### src/rtl/spi_pkg.sv
// Shared types and constants for the SPI command decoder.
//   spi_cmd_t        - command byte (byte0 of a frame)
//   status_reg_t     - status byte from the safety core
//   control_reg_t    - layout of the WRITE_CONTROL argument byte
//   contactor_data_t - READ_FEEDBACK response layout
//   SPI_WORD_LENGTH  - bits per SPI byte slot
//   RESP_INVALID     - response for an out-of-range index
package spi_pkg;

  localparam int         SPI_WORD_LENGTH = 8;
  localparam logic [7:0] RESP_INVALID    = 8'hFF;

  typedef enum logic [7:0] {
    CMD_VERSION           = 8'h00,
    CMD_READ_CONTACTOR    = 8'h01,
    CMD_READ_FEEDBACK     = 8'h02,
    CMD_READ_STATUS       = 8'h03,
    CMD_READ_SHUTDOWN     = 8'h04,
    CMD_READ_CONTROL      = 8'h05,
    CMD_WRITE_CONTACTOR   = 8'h81,
    CMD_WRITE_CONTROL     = 8'h82,
    CMD_WRITE_SHUTDOWN    = 8'h83,
    CMD_WRITE_PG_SHUTDOWN = 8'h84
  } spi_cmd_t;

  typedef struct packed {
    logic       fault;
    logic       invalid_request;
    logic [5:0] core_flags;
  } status_reg_t;

  typedef struct packed {
    logic [5:0] reserved;
    logic       clear_errors;
    logic       reset_req;
  } control_reg_t;

  typedef struct packed {
    logic [5:0] reserved;
    logic       plus;
    logic       minus;
  } contactor_data_t;

  function automatic logic is_known_cmd(input logic [7:0] b);
    case (b)
      CMD_VERSION, CMD_READ_CONTACTOR, CMD_READ_FEEDBACK, CMD_READ_STATUS,
      CMD_READ_SHUTDOWN, CMD_READ_CONTROL, CMD_WRITE_CONTACTOR,
      CMD_WRITE_CONTROL, CMD_WRITE_SHUTDOWN, CMD_WRITE_PG_SHUTDOWN:
        is_known_cmd = 1'b1;
      default:
        is_known_cmd = 1'b0;
    endcase
  endfunction

endpackage

### src/rtl/spi_cmd_decoder_if.sv
// Byte-level SPI bus between the SPI shifter (master side) and the decoder.
//   cs_active - frame in progress (synchronised chip select)
//   rx_valid  - one-cycle strobe, rx_data holds a received byte
//   rx_data   - received byte
//   tx_load   - one-cycle strobe, tx_data goes into the next byte slot
//   tx_data   - response byte
interface spi_cmd_decoder_if;
  import spi_pkg::*;

  logic                       cs_active;
  logic                       rx_valid;
  logic [SPI_WORD_LENGTH-1:0] rx_data;
  logic                       tx_load;
  logic [SPI_WORD_LENGTH-1:0] tx_data;

  modport master (output cs_active, rx_valid, rx_data, input  tx_load, tx_data);
  modport slave  (input  cs_active, rx_valid, rx_data, output tx_load, tx_data);
endinterface

### src/rtl/spi_resp_mux.sv
// Combinational response selection for the decoder.
//   i_cmd        - latched command byte
//   i_arg        - argument byte (byte1)
//   i_contactor  - current contactor command vector
//   i_feedback   - {plus,minus} feedback per contactor
//   i_status     - status byte from the safety core
//   i_invalid    - current invalid_request flag
//   i_shutdown   - shutdown register
//   i_control    - stored control register
//   o_resp       - response byte
//   o_idx_bad    - indexed command addresses a non-existent contactor
//   o_sel        - decoded contactor index
module spi_resp_mux
  import spi_pkg::*;
#(
  parameter int         NUM_CONTACTORS = 8,
  parameter logic [7:0] FPGA_VERSION   = 8'h01,
  localparam int        IDX_W          = (NUM_CONTACTORS > 1) ? $clog2(NUM_CONTACTORS) : 1
) (
  input  spi_cmd_t                      i_cmd,
  input  logic [7:0]                    i_arg,
  input  logic [NUM_CONTACTORS-1:0]     i_contactor,
  input  logic [2*NUM_CONTACTORS-1:0]   i_feedback,
  input  logic [7:0]                    i_status,
  input  logic                          i_invalid,
  input  logic [7:0]                    i_shutdown,
  input  logic [7:0]                    i_control,
  output logic [7:0]                    o_resp,
  output logic                          o_idx_bad,
  output logic [IDX_W-1:0]              o_sel
);

  localparam logic [8:0] NUM_W = 9'(NUM_CONTACTORS);

  logic [7:0]       w_idx;
  logic             w_uses_idx;
  logic [IDX_W-1:0] w_sel;
  status_reg_t      w_st;
  contactor_data_t  w_fb;

  // WRITE_CONTACTOR packs the index above the value bit; reads use the whole byte.
  always_comb begin
    w_idx      = i_arg;
    w_uses_idx = 1'b0;
    case (i_cmd)
      CMD_READ_CONTACTOR, CMD_READ_FEEDBACK: w_uses_idx = 1'b1;
      CMD_WRITE_CONTACTOR: begin
        w_uses_idx = 1'b1;
        w_idx      = {1'b0, i_arg[7:1]};
      end
      default: ;
    endcase
  end

  assign o_idx_bad = w_uses_idx && ({1'b0, w_idx} >= NUM_W);
  assign w_sel     = w_idx[IDX_W-1:0];
  assign o_sel     = w_sel;

  always_comb begin
    // The core's invalid_request bit is replaced by the decoder's own flag.
    w_st                 = status_reg_t'(i_status);
    w_st.invalid_request = i_invalid;
    w_fb                 = '0;
    {w_fb.plus, w_fb.minus} = i_feedback[2*int'(w_sel) +: 2];

    o_resp = RESP_INVALID;
    case (i_cmd)
      CMD_VERSION:           o_resp = FPGA_VERSION;
      CMD_READ_CONTACTOR:    o_resp = {7'b0, i_contactor[w_sel]};
      CMD_READ_FEEDBACK:     o_resp = w_fb;
      CMD_READ_STATUS:       o_resp = w_st;
      CMD_READ_SHUTDOWN:     o_resp = i_shutdown;
      CMD_READ_CONTROL:      o_resp = i_control;
      CMD_WRITE_CONTACTOR,
      CMD_WRITE_CONTROL,
      CMD_WRITE_SHUTDOWN,
      CMD_WRITE_PG_SHUTDOWN: o_resp = i_arg;
      default:               o_resp = RESP_INVALID;
    endcase
    if (o_idx_bad) o_resp = RESP_INVALID;
  end

endmodule

### src/rtl/spi_cmd_decoder.sv
// Two-byte SPI command decoder: byte0 = command, byte1 = index / write data.
// The response is presented with a tx_load strobe one clock after byte1.
//   clk, rst_n        - system clock, asynchronous active-low reset
//   spi               - byte-level SPI bus (slave side)
//   feedback_i        - {plus,minus} feedback per contactor
//   status_i          - status byte from the safety core
//   contactor_cmd_o   - commanded contactor states
//   shutdown_o        - shutdown command register
//   pg_shutdown_o     - direct PG shutdown request
//   reset_req_o       - single-cycle pulse from WRITE_CONTROL bit0
//   clear_errors_o    - single-cycle pulse from WRITE_CONTROL bit1
//   invalid_request_o - sticky protocol error flag
module spi_cmd_decoder
  import spi_pkg::*;
#(
  parameter int         NUM_CONTACTORS = 8,
  parameter logic [7:0] FPGA_VERSION   = 8'h01
) (
  input  logic                        clk,
  input  logic                        rst_n,
  spi_cmd_decoder_if.slave            spi,
  input  logic [2*NUM_CONTACTORS-1:0] feedback_i,
  input  logic [7:0]                  status_i,
  output logic [NUM_CONTACTORS-1:0]   contactor_cmd_o,
  output logic [7:0]                  shutdown_o,
  output logic                        pg_shutdown_o,
  output logic                        reset_req_o,
  output logic                        clear_errors_o,
  output logic                        invalid_request_o
);

  localparam int IDX_W = (NUM_CONTACTORS > 1) ? $clog2(NUM_CONTACTORS) : 1;

  typedef enum logic [1:0] {ST_IDLE, ST_ARG, ST_RESP, ST_DRAIN} state_t;

  state_t                    r_state, w_state_nxt;
  spi_cmd_t                  r_cmd;
  logic                      r_armed;
  logic                      r_tx_load;
  logic [7:0]                r_tx_data;
  logic [NUM_CONTACTORS-1:0] r_contactor;
  logic [7:0]                r_shutdown;
  logic                      r_pg_shutdown;
  logic [7:0]                r_control;
  logic                      r_reset_req;
  logic                      r_clear_errors;
  logic                      r_invalid;

  logic             w_rx;
  logic             w_latch_cmd;
  logic             w_bad_cmd;
  logic             w_exec;
  logic [7:0]       w_resp;
  logic             w_idx_bad;
  logic [IDX_W-1:0] w_sel;
  logic             w_err_set;
  logic             w_err_clr;

  // A byte strobe arriving as CS drops belongs to no frame.
  assign w_rx = spi.rx_valid & spi.cs_active;

  always_ff @(posedge clk or negedge rst_n) begin
    if (!rst_n) r_state <= ST_IDLE;
    else        r_state <= w_state_nxt;
  end

  always_comb begin
    w_state_nxt = r_state;
    w_latch_cmd = 1'b0;
    w_bad_cmd   = 1'b0;
    w_exec      = 1'b0;
    if (!spi.cs_active) begin
      w_state_nxt = ST_IDLE;
    end else begin
      case (r_state)
        ST_IDLE: begin
          // After reset, a frame already in flight is not joined halfway.
          if (w_rx && r_armed) begin
            w_latch_cmd = 1'b1;
            if (is_known_cmd(spi.rx_data)) begin
              w_state_nxt = ST_ARG;
            end else begin
              w_bad_cmd   = 1'b1;
              w_state_nxt = ST_DRAIN;
            end
          end
        end
        ST_ARG: begin
          if (w_rx) begin
            w_exec      = 1'b1;
            w_state_nxt = ST_RESP;
          end
        end
        ST_RESP: begin
          if (w_rx) w_state_nxt = ST_DRAIN;
        end
        default: ;
      endcase
    end
  end

  spi_resp_mux #(
    .NUM_CONTACTORS (NUM_CONTACTORS),
    .FPGA_VERSION   (FPGA_VERSION)
  ) u_resp_mux (
    .i_cmd       (r_cmd),
    .i_arg       (spi.rx_data),
    .i_contactor (r_contactor),
    .i_feedback  (feedback_i),
    .i_status    (status_i),
    .i_invalid   (r_invalid),
    .i_shutdown  (r_shutdown),
    .i_control   (r_control),
    .o_resp      (w_resp),
    .o_idx_bad   (w_idx_bad),
    .o_sel       (w_sel)
  );

  // A new error in the same cycle as a clear request keeps the flag set.
  assign w_err_set = w_bad_cmd | (w_exec & w_idx_bad);
  assign w_err_clr = w_exec && (r_cmd == CMD_WRITE_CONTROL) && spi.rx_data[1];

  always_ff @(posedge clk or negedge rst_n) begin
    if (!rst_n) begin
      r_cmd          <= CMD_VERSION;
      r_armed        <= 1'b0;
      r_tx_load      <= 1'b0;
      r_tx_data      <= 8'h00;
      r_contactor    <= '0;
      r_shutdown     <= 8'h00;
      r_pg_shutdown  <= 1'b0;
      r_control      <= 8'h00;
      r_reset_req    <= 1'b0;
      r_clear_errors <= 1'b0;
      r_invalid      <= 1'b0;
    end else begin
      r_armed        <= r_armed | ~spi.cs_active;
      r_tx_load      <= w_exec;
      r_reset_req    <= 1'b0;
      r_clear_errors <= 1'b0;

      if (w_latch_cmd) r_cmd <= spi_cmd_t'(spi.rx_data);
      if (w_exec)      r_tx_data <= w_resp;

      if (w_exec && !w_idx_bad) begin
        case (r_cmd)
          CMD_WRITE_CONTACTOR:   r_contactor[w_sel] <= spi.rx_data[0];
          CMD_WRITE_CONTROL: begin
            // Pulse bits act once and are not retained.
            r_control      <= {spi.rx_data[7:2], 2'b00};
            r_reset_req    <= spi.rx_data[0];
            r_clear_errors <= spi.rx_data[1];
          end
          CMD_WRITE_SHUTDOWN:    r_shutdown    <= spi.rx_data;
          CMD_WRITE_PG_SHUTDOWN: r_pg_shutdown <= spi.rx_data[0];
          default: ;
        endcase
      end

      if (w_err_set)      r_invalid <= 1'b1;
      else if (w_err_clr) r_invalid <= 1'b0;
    end
  end

  assign spi.tx_load        = r_tx_load;
  assign spi.tx_data        = r_tx_data;
  assign contactor_cmd_o    = r_contactor;
  assign shutdown_o         = r_shutdown;
  assign pg_shutdown_o      = r_pg_shutdown;
  assign reset_req_o        = r_reset_req;
  assign clear_errors_o     = r_clear_errors;
  assign invalid_request_o  = r_invalid;

endmodule
### src/flat_wrapper.sv
// flat-port wrapper written by rule: the top's interface ports become plain ports
module spi_cmd_decoder_flat import spi_pkg::*;
#(
  parameter int         NUM_CONTACTORS = 8,
  parameter logic [7:0] FPGA_VERSION   = 8'h01
)
  (clk, rst_n, feedback_i, status_i, contactor_cmd_o, shutdown_o, pg_shutdown_o, reset_req_o, clear_errors_o, invalid_request_o, spi_cs_active, spi_rx_valid, spi_rx_data, spi_tx_load, spi_tx_data);
  spi_cmd_decoder_if spi_i ();
  input  logic clk;
  input  logic rst_n;
  input  logic [2*NUM_CONTACTORS-1:0] feedback_i;
  input  logic [7:0] status_i;
  output logic [NUM_CONTACTORS-1:0] contactor_cmd_o;
  output logic [7:0] shutdown_o;
  output logic pg_shutdown_o;
  output logic reset_req_o;
  output logic clear_errors_o;
  output logic invalid_request_o;
  input wire logic [$bits(spi_i.cs_active)-1:0] spi_cs_active;
  input wire logic [$bits(spi_i.rx_valid)-1:0] spi_rx_valid;
  input wire logic [$bits(spi_i.rx_data)-1:0] spi_rx_data;
  output wire logic [$bits(spi_i.tx_load)-1:0] spi_tx_load;
  output wire logic [$bits(spi_i.tx_data)-1:0] spi_tx_data;
  assign spi_i.cs_active = spi_cs_active;
  assign spi_i.rx_valid = spi_rx_valid;
  assign spi_i.rx_data = spi_rx_data;
  assign spi_tx_load = spi_i.tx_load;
  assign spi_tx_data = spi_i.tx_data;
  spi_cmd_decoder #(.NUM_CONTACTORS(NUM_CONTACTORS), .FPGA_VERSION(FPGA_VERSION)) u_core (.clk(clk), .rst_n(rst_n), .spi(spi_i), .feedback_i(feedback_i), .status_i(status_i), .contactor_cmd_o(contactor_cmd_o), .shutdown_o(shutdown_o), .pg_shutdown_o(pg_shutdown_o), .reset_req_o(reset_req_o), .clear_errors_o(clear_errors_o), .invalid_request_o(invalid_request_o));
endmodule
### config.mk
export PLATFORM = ihp-sg13g2
export DESIGN_NAME = spi_cmd_decoder_flat
export DESIGN_NICKNAME = d
export VERILOG_FILES = /design/src/rtl/spi_pkg.sv /design/src/rtl/spi_cmd_decoder_if.sv /design/src/rtl/spi_resp_mux.sv /design/src/rtl/spi_cmd_decoder.sv /design/src/flat_wrapper.sv
export SDC_FILE = /design/constraint.sdc
export NUM_CORES = 1
export LEC_CHECK = 0
export ABC_CLOCK_PERIOD_IN_PS = 1700
export BUFFER_PORTS_ARGS = -buffer_cell sg13g2_buf_2
export CELL_PAD_IN_SITES_DETAIL_PLACEMENT = 0
export CELL_PAD_IN_SITES_GLOBAL_PLACEMENT = 1
export CORE_MARGIN = 20
export CORE_UTILIZATION = 44
export CTS_BUF_LIST = sg13g2_buf_16
export CTS_CLUSTER_SIZE = 8
export DETAILED_ROUTE_END_ITERATION = 8
export PLACE_DENSITY = 0.91
export REMOVE_ABC_BUFFERS = 1
export SYNTH_ARGS = -nofsm -noshare
export SYNTH_HDL_FRONTEND = slang
export SYNTH_SLANG_ARGS = --single-unit
### constraint.sdc
create_clock -name clk -period 1.7 [get_ports clk]
set_clock_uncertainty 0.15 [all_clocks]
set_input_delay 0.085 -clock clk [delete_from_list [all_inputs] [get_ports clk]]
set_output_delay 0.085 -clock clk [all_outputs]
set_load 0.1 [all_outputs]
==> results.ini, run 1 <==
[synthesis]
syn_avg_cell_area_um2 = 18.2
synthMuxAreaShare_pct = 14.1
synth_seq_cells = 46
synth_compound_area_share_pct = 8.20
syn_inst = 256
yosysSeqAreaShare_pct = 48.3
yosysWarnings = 1
synth_cell_type_count = 31
yosys.area.top_type_share_pct = 48.3
synth_comb_area_leader = simple AND/OR/NAND/NOR gates
synthSimpleGateAreaFrac_pct = 24.5
synth_largest_area_cell = dfrbpq_1
synth_area_leaders = dfrbpq_1, mux2_1, nand4_1
synth_flop_cell = dfrbpq_1
synth.cell_area_um2 = 4670
synth-xor-area-share_pct = 0.311

[global_route]
grt_pass1_wl_mm = 15.7
grtUsageTotal_pct = 7.03
grt_pass1_vias = 2344
antenna_found_initial = 0
grt-ovfl-total = 0
grt_max_degree = 9

[finish]
drive_above_1_share_pct = 27.2
final_cells = 346
nNetsFinal = 382
syn_to_final_growth_pct = 24.5
num_antenna_cells = 0

[sta]
grt_setup_unrepaired = false
slew_headroom_pct = 87.2
hold_ws_ps = 26.5
setup_viol = 0
hold_viol = 0
finalCriticalPeriod_ps = 1550
fmax_mhz = 645
drv_fanout = 0
finalCritPeriodShare_pct = 91.3
tightest_slew_ps = 320
fin_setup_tns_ps = 0
slew_violations = 0

[floorplan]
start_util_pct = 46.2
pin_count = 65
die_w_um = 143
dieArea_um2 = 20500
core_area_um2 = 10100
tap_cells = 0
dieHeight_um = 143
row_count = 26

[routing]
metal2_length_mm = 5.08
drc = 0
vias_per_cell = 6.38
drt_iter0_markers = 107
wire_per_inst_um = 29.8
drt_pre_antenna_iters = 4
drtAntennaViolNets = 0
wl_metal4_um = 245
wl_mm = 10.3
vias = 2208
metal3RoutedLength_mm = 4.97

[hold_path]
min_path_type = in2reg
hold_start = spi_rx_data[4]

[critical_path]
reg2reg_slack_ps = 190
worst_path_most_repeated_cell = buf_2
crit_type = in2reg
crit_path_max_fanout = 8
critPathLaunch = spi_rx_data[6]
slowest_delay_ps = 370
startpoint_type = primary input
critPathArrivalTime_ps = 1440
cpMaxStageDelayCell = dlygate4sd3_1
r2r-start = u_core.r_cmd[4]
worstPathRequired_ps = 1590
crit_path_end_kind = flip-flop
crit_chain = dlygate4sd3_1 > buf_2 > nor3_2 > nor2b_1 > nand4_1 > buf_2 > nor4_2 > mux2_1

[power]
finalPower_mw = 3.31
p_per_area_nw_per_um2 = 570
leakagePower_nw = 302
ir_drop_mv = 5.90

[clock_tree]
cts_setup_buffers = 0
cts_made_buffers = 9
cts.clk_slew.worst_paths_ps = 20
clock_sinks = 46
cts_tree = done
h-tree-depth = 3
clock_latency_ps = 160
cts_max_path_buffers = 2
cts-root-buf = buf_16

[run_status]
status = complete, no violations

[placed_design]
io_buffers = 63
hpwl_mm = 8.07
gp_congestion = 0.574
dp_cells = 330

[flow_run]
drv_cap = 0

[placed cells by master, fill, tap and decap left out, drive strengths merged]
cell,netlist,routed
a21o,2,2
a21oi,19,19
a221oi,2,2
a22oi,1,1
and2,4,4
and3,2,2
and4,1,1
buf,18,101
dfrbpq,46,46
dlygate4sd3,0,5
inv,9,11
mux2,28,28
mux4,4,4
nand2,16,16
nand2b,7,7
nand3,12,12
nand3b,1,1
nand4,22,22
nor2,16,16
nor2b,8,8
nor3,11,11
nor4,6,6
o21ai,16,16
or3,1,1
or4,3,3
xor2,1,1
[sequential cells by signal, indices dropped and copies added, names as in the netlist, 2 cells and up]
| name | cells |
|---|---|
| u_core.r_control | 6 |
| u_core.r_cmd | 8 |
| u_core.r_state | 2 |
| u_core.shutdown_o | 8 |
| u_core.spi.tx_data | 8 |
| u_core.contactor_cmd_o | 8 |
[layer usage]
metal | share of wire, % | vias up | track usage [%]
Metal2 | 49 | 995 | 16.7
Metal1 | - | 1151 | -
Metal4 | 2.4 | 2 | 0
Metal5 | 0.13 | - | 0
Metal3 | 48 | 60 | 11.9
[cells in the mapped netlist, types with 6 or more instances]
master and count:
nor3_2 6, a21oi_1 19, nand2b_1 7, nand4_1 22
nand2_1 16, nand3_1 12, buf_1 10, mux2_1 28
nor2b_1 7, dfrbpq_1 46, nor2_1 15, inv_1 7
o21ai_1 16, nor4_2 6
[path summary, 6_finish.rpt]
path | endpoint | depth (start not counted)
worst max-delay path | u_core.contactor_cmd_o[6] | 8
worst min-delay path | u_core.shutdown_o[4] | 2
worst max register to register | u_core.contactor_cmd_o[6] | 6
worst min register to register | u_core.pg_shutdown_o | 2
max in group asynchronous | u_core.r_state[0] | 4
min in group asynchronous | u_core.clear_errors_o | 2
[kinds of logic after synthesis]
group	count (synthesis)
AND/OR/NAND/NOR	110
flip-flops	46
AO/OA/AOI/OAI	40
multiplexers	32
buffers and inverters	27
XOR/XNOR	1
[power by group]
part           internal [mW]  switching (mW)  total [mW]
Clock                  0.772           0.330        1.10
Sequential              1.58          0.0651        1.65
Combinational          0.172           0.389       0.561
Total                   2.53           0.784        3.31
[per-stage QoR]
step / instance area [um2] / util [%] / setup WS (ps)
detailed placement: 5300 / 52.5 / 133
global route: 5810 / 57.6 / 87.6
CTS: 5800 / 57.5 / 17.9
floorplan: 4510 / - / 32.1
finish: 5810 / 57.6 / 149
global placement: 5300 / 52.5 / 174
[what timing repair did]
| item | CTS | global route |
|---|---|---|
| gates resized for setup | 0 | 2 |
| hold endpoints to repair | 6 | 0 |
| endpoints found under the setup margin | 0 | 8 |
| hold buffers | 5 | 0 |
[area by class of cell]
type	count	area (um2)
Fill cell	556	4280
Sequential cell	46	2250
Multi-Input combinational cell	183	2210
Timing Repair Buffer	97	878
Clock buffer	9	408
Inverter	9	52.6
Clock inverter	2	10.9
[critical path, delay by kind of cell]
family	cells	cell delay, ps
muxes	1	190
buffers and inverters	3	670
and+or+nand+nor	4	510
Power figures use the tool's default switching activity.
==> inputs of run 2 (changes only) <==
--- a/config.mk
+++ b/config.mk
@@ -10,11 +10,11 @@
 export CELL_PAD_IN_SITES_DETAIL_PLACEMENT = 0
 export CELL_PAD_IN_SITES_GLOBAL_PLACEMENT = 1
 export CORE_MARGIN = 20
-export CORE_UTILIZATION = 44
-export CTS_BUF_LIST = sg13g2_buf_16
+export CORE_UTILIZATION = 45
+export CTS_BUF_LIST = sg13g2_buf_4
 export CTS_CLUSTER_SIZE = 8
 export DETAILED_ROUTE_END_ITERATION = 8
-export PLACE_DENSITY = 0.91
+export PLACE_DENSITY = 0.93
 export REMOVE_ABC_BUFFERS = 1
 export SYNTH_ARGS = -nofsm -noshare
 export SYNTH_HDL_FRONTEND = slang
==> results.ini, run 2 (synthesis gave the netlist of run 1 again) <==
[sta]
hold_viol = 0  ; unchanged
slew_headroom_pct = 84.3  ; -3.0 points
fmax_mhz = 627  ; -2.8%
fin_ws_ps = 104  ; -44.7 ps
finalCriticalPeriod_ps = 1600  ; +44.7 ps
hold_ws_ps = 19.0  ; -7.47 ps
grt_setup_unrepaired = false
finalCritPeriodShare_pct = 93.9  ; +2.6 points
slew_violations = 0  ; unchanged
fin_setup_tns_ps = 0  ; unchanged
tightest_slew_ps = 394  ; +74.4 ps
setup_viol = 0  ; unchanged
drv_fanout = 0  ; unchanged

[critical_path]
worst_path_most_repeated_cell = buf_2
crit_path_end_kind = flip-flop
crit_type = in2reg
crit_chain = dlygate4sd3_1 > buf_2 > nand3b_1 > nor4_2 > buf_1 > nand2_1 > buf_2 > mux2_1
critPathBufInv = 4  ; +1
worstPathRequired_ps = 1660  ; +70 ps
slowest_delay_ps = 340  ; -30 ps
crit_path_max_fanout = 7  ; -1
critPathArrivalTime_ps = 1560  ; +120 ps
cpMaxStageDelayCell = dlygate4sd3_1
startpoint_type = primary input
critPathTopFamily = buffers and inverters

[global_route]
antenna_found_initial = 0  ; unchanged
grt-ovfl-total = 0  ; unchanged
grt_pass1_vias = 2347  ; +0.13%
grt_pass1_wl_mm = 15.4  ; -2.2%
grtUsageTotal_pct = 7.01  ; -0.025 points
grt_max_degree = 9  ; unchanged

[routing]
metal3RoutedLength_mm = 4.69  ; -5.6%
wl_metal4_um = 230  ; -6.1%
drt_pre_antenna_iters = 5  ; +1
topRoutingLayerUsed = Metal4
drt_iter0_markers = 173  ; +62%
metal2_length_mm = 5.23  ; +2.8%
drtAntennaViolNets = 0  ; unchanged
wl_mm = 10.1  ; -1.6%
drc = 0  ; unchanged
wire_per_inst_um = 28.7  ; -3.5%
vias = 2220  ; +0.54%
vias_per_cell = 6.29  ; -1.5%

[finish]
n_fill_cell = 542  ; -2.5%
nNetsFinal = 389  ; +1.8%
final-seq-area_um2 = 2250  ; unchanged
final_cell_mix = buf_2, dfrbpq_1, buf_1, mux2_1, nand4_1
drive_above_1_share_pct = 25.8  ; -1.4 points
num_antenna_cells = 0  ; unchanged
multiInputGateArea_um2 = 2200  ; -0.33%
final_common_cell = buf_2
syn_to_final_growth_pct = 20.1

[power]
ir_drop_mv = 3.85  ; -35%
p_int_mw = 1.95  ; -23%
switchingPower_uw = 680  ; -13%
leakagePower_nw = 303  ; +0.27%
p_clk_share_pct = 16.1  ; -17 points
seqPwrFrac_pct = 62.3  ; +13 points
pwr-share-comb_pct = 21.6  ; +4.7 points
swShare_pct = 25.9  ; +2.2 points
p_per_area_nw_per_um2 = 469  ; -18%

[floorplan]
tap_cells = 0  ; unchanged
pin_count = 65  ; unchanged
dieHeight_um = 142  ; -0.80%
start_util_pct = 46.9  ; +0.66 points
dieArea_um2 = 20100  ; -1.6%
core_area_um2 = 9950  ; -1.4%
die_w_um = 142  ; -0.80%
row_count = 26  ; unchanged

[clock_tree]
cts_max_path_buffers = 2  ; unchanged
cts.clk_slew.worst_paths_ps = 40  ; +20 ps
cts-root-buf = buf_4
clock_latency_ps = 230  ; +70 ps
cts_made_buffers = 9  ; unchanged
clock_sinks = 46  ; unchanged
h-tree-depth = 3  ; unchanged
cts_tree = done

[hold_path]
min_path_type = in2reg

[placed_design]
hpwl_mm = 8.07  ; about the same
gp_congestion = 0.562  ; -2.1%
io_buffers = 63  ; unchanged
post-place-ws_ps = 150  ; +17.1 ps

[flow_run]
drv_cap = 0  ; unchanged

[run_status]
status = complete, no violations

==> run 2: final cells by class <==
class	instances	share of cell area [%]
clock buffer	9	2.33
clock inverter	2	0.194
inverter	9	0.939
sequential	46	40.2
multi-input combinational	183	39.3
timing repair buffer	104	17.1
==> run 2: power by group through the flow <==
stage               Combinational [mW]  Sequential, mW  Clock, mW
floorplan                        0.188            1.82          0
global placement                 0.546            1.65          0
detailed placement               0.555            1.66          0
CTS                              0.569            1.64      0.438
global route                     0.601            1.64      0.478
finish                           0.569            1.64      0.424
==> run 2: what timing repair did <==
action | CTS | global route
hold buffers | 9 | 0
endpoints found under the setup margin | 0 | 1
hold endpoints to repair | 21 | 0
resized for setup | 0 | 1
setup buffers | 0 | 0
==> run 2: worst paths after layout <==
kind / endpoint / cells past startpoint / slack (ps) / startpoint
hold reg to reg: u_core.pg_shutdown_o / 2 / 140 / u_core.pg_shutdown_o
setup reg to reg: u_core.r_control[6] / 6 / 190 / u_core.r_state[1]
max in group asynchronous: u_core.pg_shutdown_o / 4 / 610 / rst_n
setup / recovery: u_core.r_control[6] / 8 / 100 / spi_rx_valid
hold / removal: u_core.clear_errors_o / 3 / 20 / spi_rx_data[1]
min in group asynchronous: u_core.r_state[1] / 2 / 240 / rst_n
==> run 2: metal layers <==
layer / up-vias / GRT usage (%)
Metal1: 1166 / -
Metal2: 1014 / 17.2
Metal3: 40 / 11.5
Metal4: 0 / 0
Metal5: - / 0
==> run 2: worst reg2reg max path, stage by stage (launching register included) <==
cell      delay (ps)
dfrbpq_1         190
nand3b_1         220
nor4_2           200
buf_1            150
nand2_1          170
buf_2            180
mux2_1           150
==> run 2: through the flow <==
step           power (mW)  cell area, um2  utilization [%]  cells
3_3_place_gp         2.20            5310             53.4    333
2_1_floorplan        2.01            4510                -    238
4_1_cts              2.64            5600             56.3    353
3_5_place_dp         2.21            5310             53.4    333
6_report             2.63            5600             56.3    353
5_1_grt              2.72            5600             56.3    353
==> inputs of run 3 (changes only) <==
--- a/config.mk
+++ b/config.mk
@@ -5,17 +5,17 @@
 export SDC_FILE = /design/constraint.sdc
 export NUM_CORES = 1
 export LEC_CHECK = 0
+export ABC_AREA = 1
 export ABC_CLOCK_PERIOD_IN_PS = 1700
 export BUFFER_PORTS_ARGS = -buffer_cell sg13g2_buf_2
 export CELL_PAD_IN_SITES_DETAIL_PLACEMENT = 0
 export CELL_PAD_IN_SITES_GLOBAL_PLACEMENT = 1
 export CORE_MARGIN = 20
-export CORE_UTILIZATION = 45
+export CORE_UTILIZATION = 42
 export CTS_BUF_LIST = sg13g2_buf_4
 export CTS_CLUSTER_SIZE = 8
 export DETAILED_ROUTE_END_ITERATION = 8
-export PLACE_DENSITY = 0.93
-export REMOVE_ABC_BUFFERS = 1
+export PLACE_DENSITY = 0.91
 export SYNTH_ARGS = -nofsm -noshare
 export SYNTH_HDL_FRONTEND = slang
 export SYNTH_SLANG_ARGS = --single-unit
==> results.ini, run 3 <==
[power]
ir_drop_mv = 6.61  ; +72%
finalPower_mw = 3.32  ; +26%
p_per_area_nw_per_um2 = 553  ; +18%
leakagePower_nw = 322  ; +6.2%

[finish]
final_cell_mix = nand2_1, buf_2, o21ai_1, dfrbpq_1, buf_1
n_fill_cell = 621  ; +15%
final_cells = 470  ; +33%
fin_area_um2 = 6010  ; +7.3%
utilization_pct = 56.1  ; -0.24 points
num_antenna_cells = 0  ; unchanged
final_common_cell = nand2_1
syn_to_final_growth_pct = 28.2
nNetsFinal = 506  ; +30%
drive_above_1_share_pct = 27.0  ; +1.2 points

[hold_path]
min_path_type = in2reg

[floorplan]
row_count = 27  ; +3.8%
dieArea_um2 = 21200  ; +5.5%
die_w_um = 146  ; +2.7%
tap_cells = 0  ; unchanged
dieHeight_um = 146  ; +2.7%
core_area_um2 = 10700  ; +7.8%
pin_count = 65  ; unchanged
start_util_pct = 43.7  ; -3.2 points

[sta]
hold_ws_ps = 14.0  ; -5.01 ps
finalCriticalPeriod_ps = 1580  ; -14.0 ps
slew_headroom_pct = 85.4  ; +1.2 points
hold_viol = 0  ; unchanged
tightest_slew_ps = 365  ; -29.2 ps
slew_violations = 0  ; unchanged
fmax_mhz = 632  ; +0.88%
setup_viol = 0  ; unchanged
finalCritPeriodShare_pct = 93.1  ; -0.82 points
drv_fanout = 0  ; unchanged

[routing]
metal2_length_mm = 5.90  ; +13%
metal3RoutedLength_mm = 4.68  ; -0.26%
wl_metal4_um = 336  ; +46%
drt_iter0_markers = 102  ; -41%
wire_per_inst_um = 23.2  ; -19%
drtAntennaViolNets = 0  ; unchanged
drt_pre_antenna_iters = 4  ; -1
wl_mm = 10.9  ; +7.5%
drc = 0  ; unchanged
vias_per_cell = 5.73  ; -8.8%
vias = 2695  ; +21%

[critical_path]
critPathArrivalTime_ps = 1550  ; about the same
crit_type = reg2reg
worstPathRequired_ps = 1670  ; about the same
reg2reg_slack_ps = 120  ; -70 ps
crit_path_end_kind = flip-flop
crit_path_max_fanout = 8  ; +1
startpoint_type = flip-flop

[synthesis]
syn_avg_cell_area_um2 = 13.6  ; -25%
synth_largest_area_cell = dfrbpq_1
synth.cell_area_um2 = 4690  ; +0.47%
synth.most_common_cell = nand2_1
yosysWarnings = 1  ; unchanged
yosys.area.top_type_share_pct = 48.0  ; -0.22 points
syn_inst = 345  ; +35%
synth_seq_cells = 46  ; unchanged
synth_area_leaders = dfrbpq_1, nand2_1, o21ai_1
synth_cell_type_count = 25  ; -19%
synth_flop_cell = dfrbpq_1
synth_commonest_cells = nand2_1, o21ai_1, dfrbpq_1, nor2_1, nand3_1
yosysSeqAreaShare_pct = 48.0  ; -0.22 points
synth_nets = 381

[clock_tree]
cts_tree = done
clock_sinks = 46  ; unchanged
cts_max_path_buffers = 2  ; unchanged
cts-root-buf = buf_4
cts.clk_slew.worst_paths_ps = 40  ; about the same
clock_latency_ps = 240  ; about the same
cts_made_buffers = 9  ; unchanged
h-tree-depth = 3  ; unchanged

[global_route]
grt_pass1_vias = 2658  ; +13%
grt_pass1_wl_mm = 16.4  ; +7.0%
antenna_found_initial = 0  ; unchanged
grt_max_degree = 9  ; unchanged
grtUsageTotal_pct = 6.85  ; -0.16 points
grt-ovfl-total = 0  ; unchanged

[placed_design]
gp_congestion = 0.496  ; -12%
dp_cells = 440  ; +32%
hpwl_mm = 8.53  ; +5.7%
io_buffers = 63  ; unchanged
placed_area_um2 = 5490  ; +3.4%

[flow_run]
drv_cap = 0  ; unchanged

[run_status]
status = complete, no violations

-- run 3: logic make-up after synthesis --
group,Yosys count,synth area share (%)
flip-flops,46,48.0
AND/OR/NAND/NOR,193,33.2
AO/OA/AOI/OAI,64,12.8
buffers and inverters,41,5.65
XOR/XNOR,1,0.309
-- run 3: metrics by stage --
step / setup slack (ps) / TNS, ps
2_1_floorplan: 116 / 0
3_3_place_gp: 49.3 / 0
3_5_place_dp: 5.20 / 0
4_1_cts: 6.87 / 0
5_1_grt: -1.44 / -1.44
6_report: 118 / 0
-- run 3: final timing paths --
kind | startpoint | endpoint | cells after the start
min in group asynchronous | rst_n | u_core.contactor_cmd_o[2] | 2
max in group asynchronous | rst_n | u_core.shutdown_o[2] | 4
hold / removal | status_i[2] | u_core.spi.tx_data[2] | 5
hold reg to reg | u_core.spi.tx_data[5] | u_core.spi.tx_data[5] | 2
setup / recovery | u_core.r_cmd[3] | u_core.spi.tx_data[0] | 15
setup reg to reg | u_core.r_cmd[3] | u_core.spi.tx_data[0] | 15
-- run 3: routing by layer --
layer   vias up  share of wire [%]  global-route usage, %
Metal5        -                  0                      0
Metal4        0                3.1                 0.0649
Metal3       60                 43                   10.7
Metal2     1209                 54                   17.5
Metal1     1426                  -                      -
-- run 3: power by group --
part | switching (mW) | internal [mW]
Clock | 0.242 | 0.198
Sequential | 0.0914 | 1.73
Combinational | 0.748 | 0.315
-- run 3: layout make-up --
cell class	count	area (um2)	area share (%)
Multi-Input combinational cell	258	2290	38.1
Sequential cell	46	2260	37.6
Timing Repair Buffer	120	1110	18.5
Inverter	35	207	3.44
Clock buffer	9	131	2.17
Clock inverter	2	10.9	0.181
-- run 3: critical path, stage by stage, from the launching register on --
cell,delay (ps)
dfrbpq_1,220
inv_2,50
nand2_2,50
nor2_2,70
nand2_2,120
buf_1,100
nand2_1,40
nand2_2,130
nor2_2,120
nand3_1,90
nand2_1,70
nor2_2,50
nand2_1,40
nand2_1,50
nor2b_1,80
nor2b_2,40
-- run 3: repair_timing --
| item | CTS | global route |
|---|---|---|
| endpoints found under the setup margin | 1 | 24 |
| pin swaps | 1 | 10 |
| endpoints found under the hold margin | 14 | 0 |
| setup buffers | 1 | 10 |
| gates resized for setup | 0 | 36 |
| hold buffers | 8 | 0 |
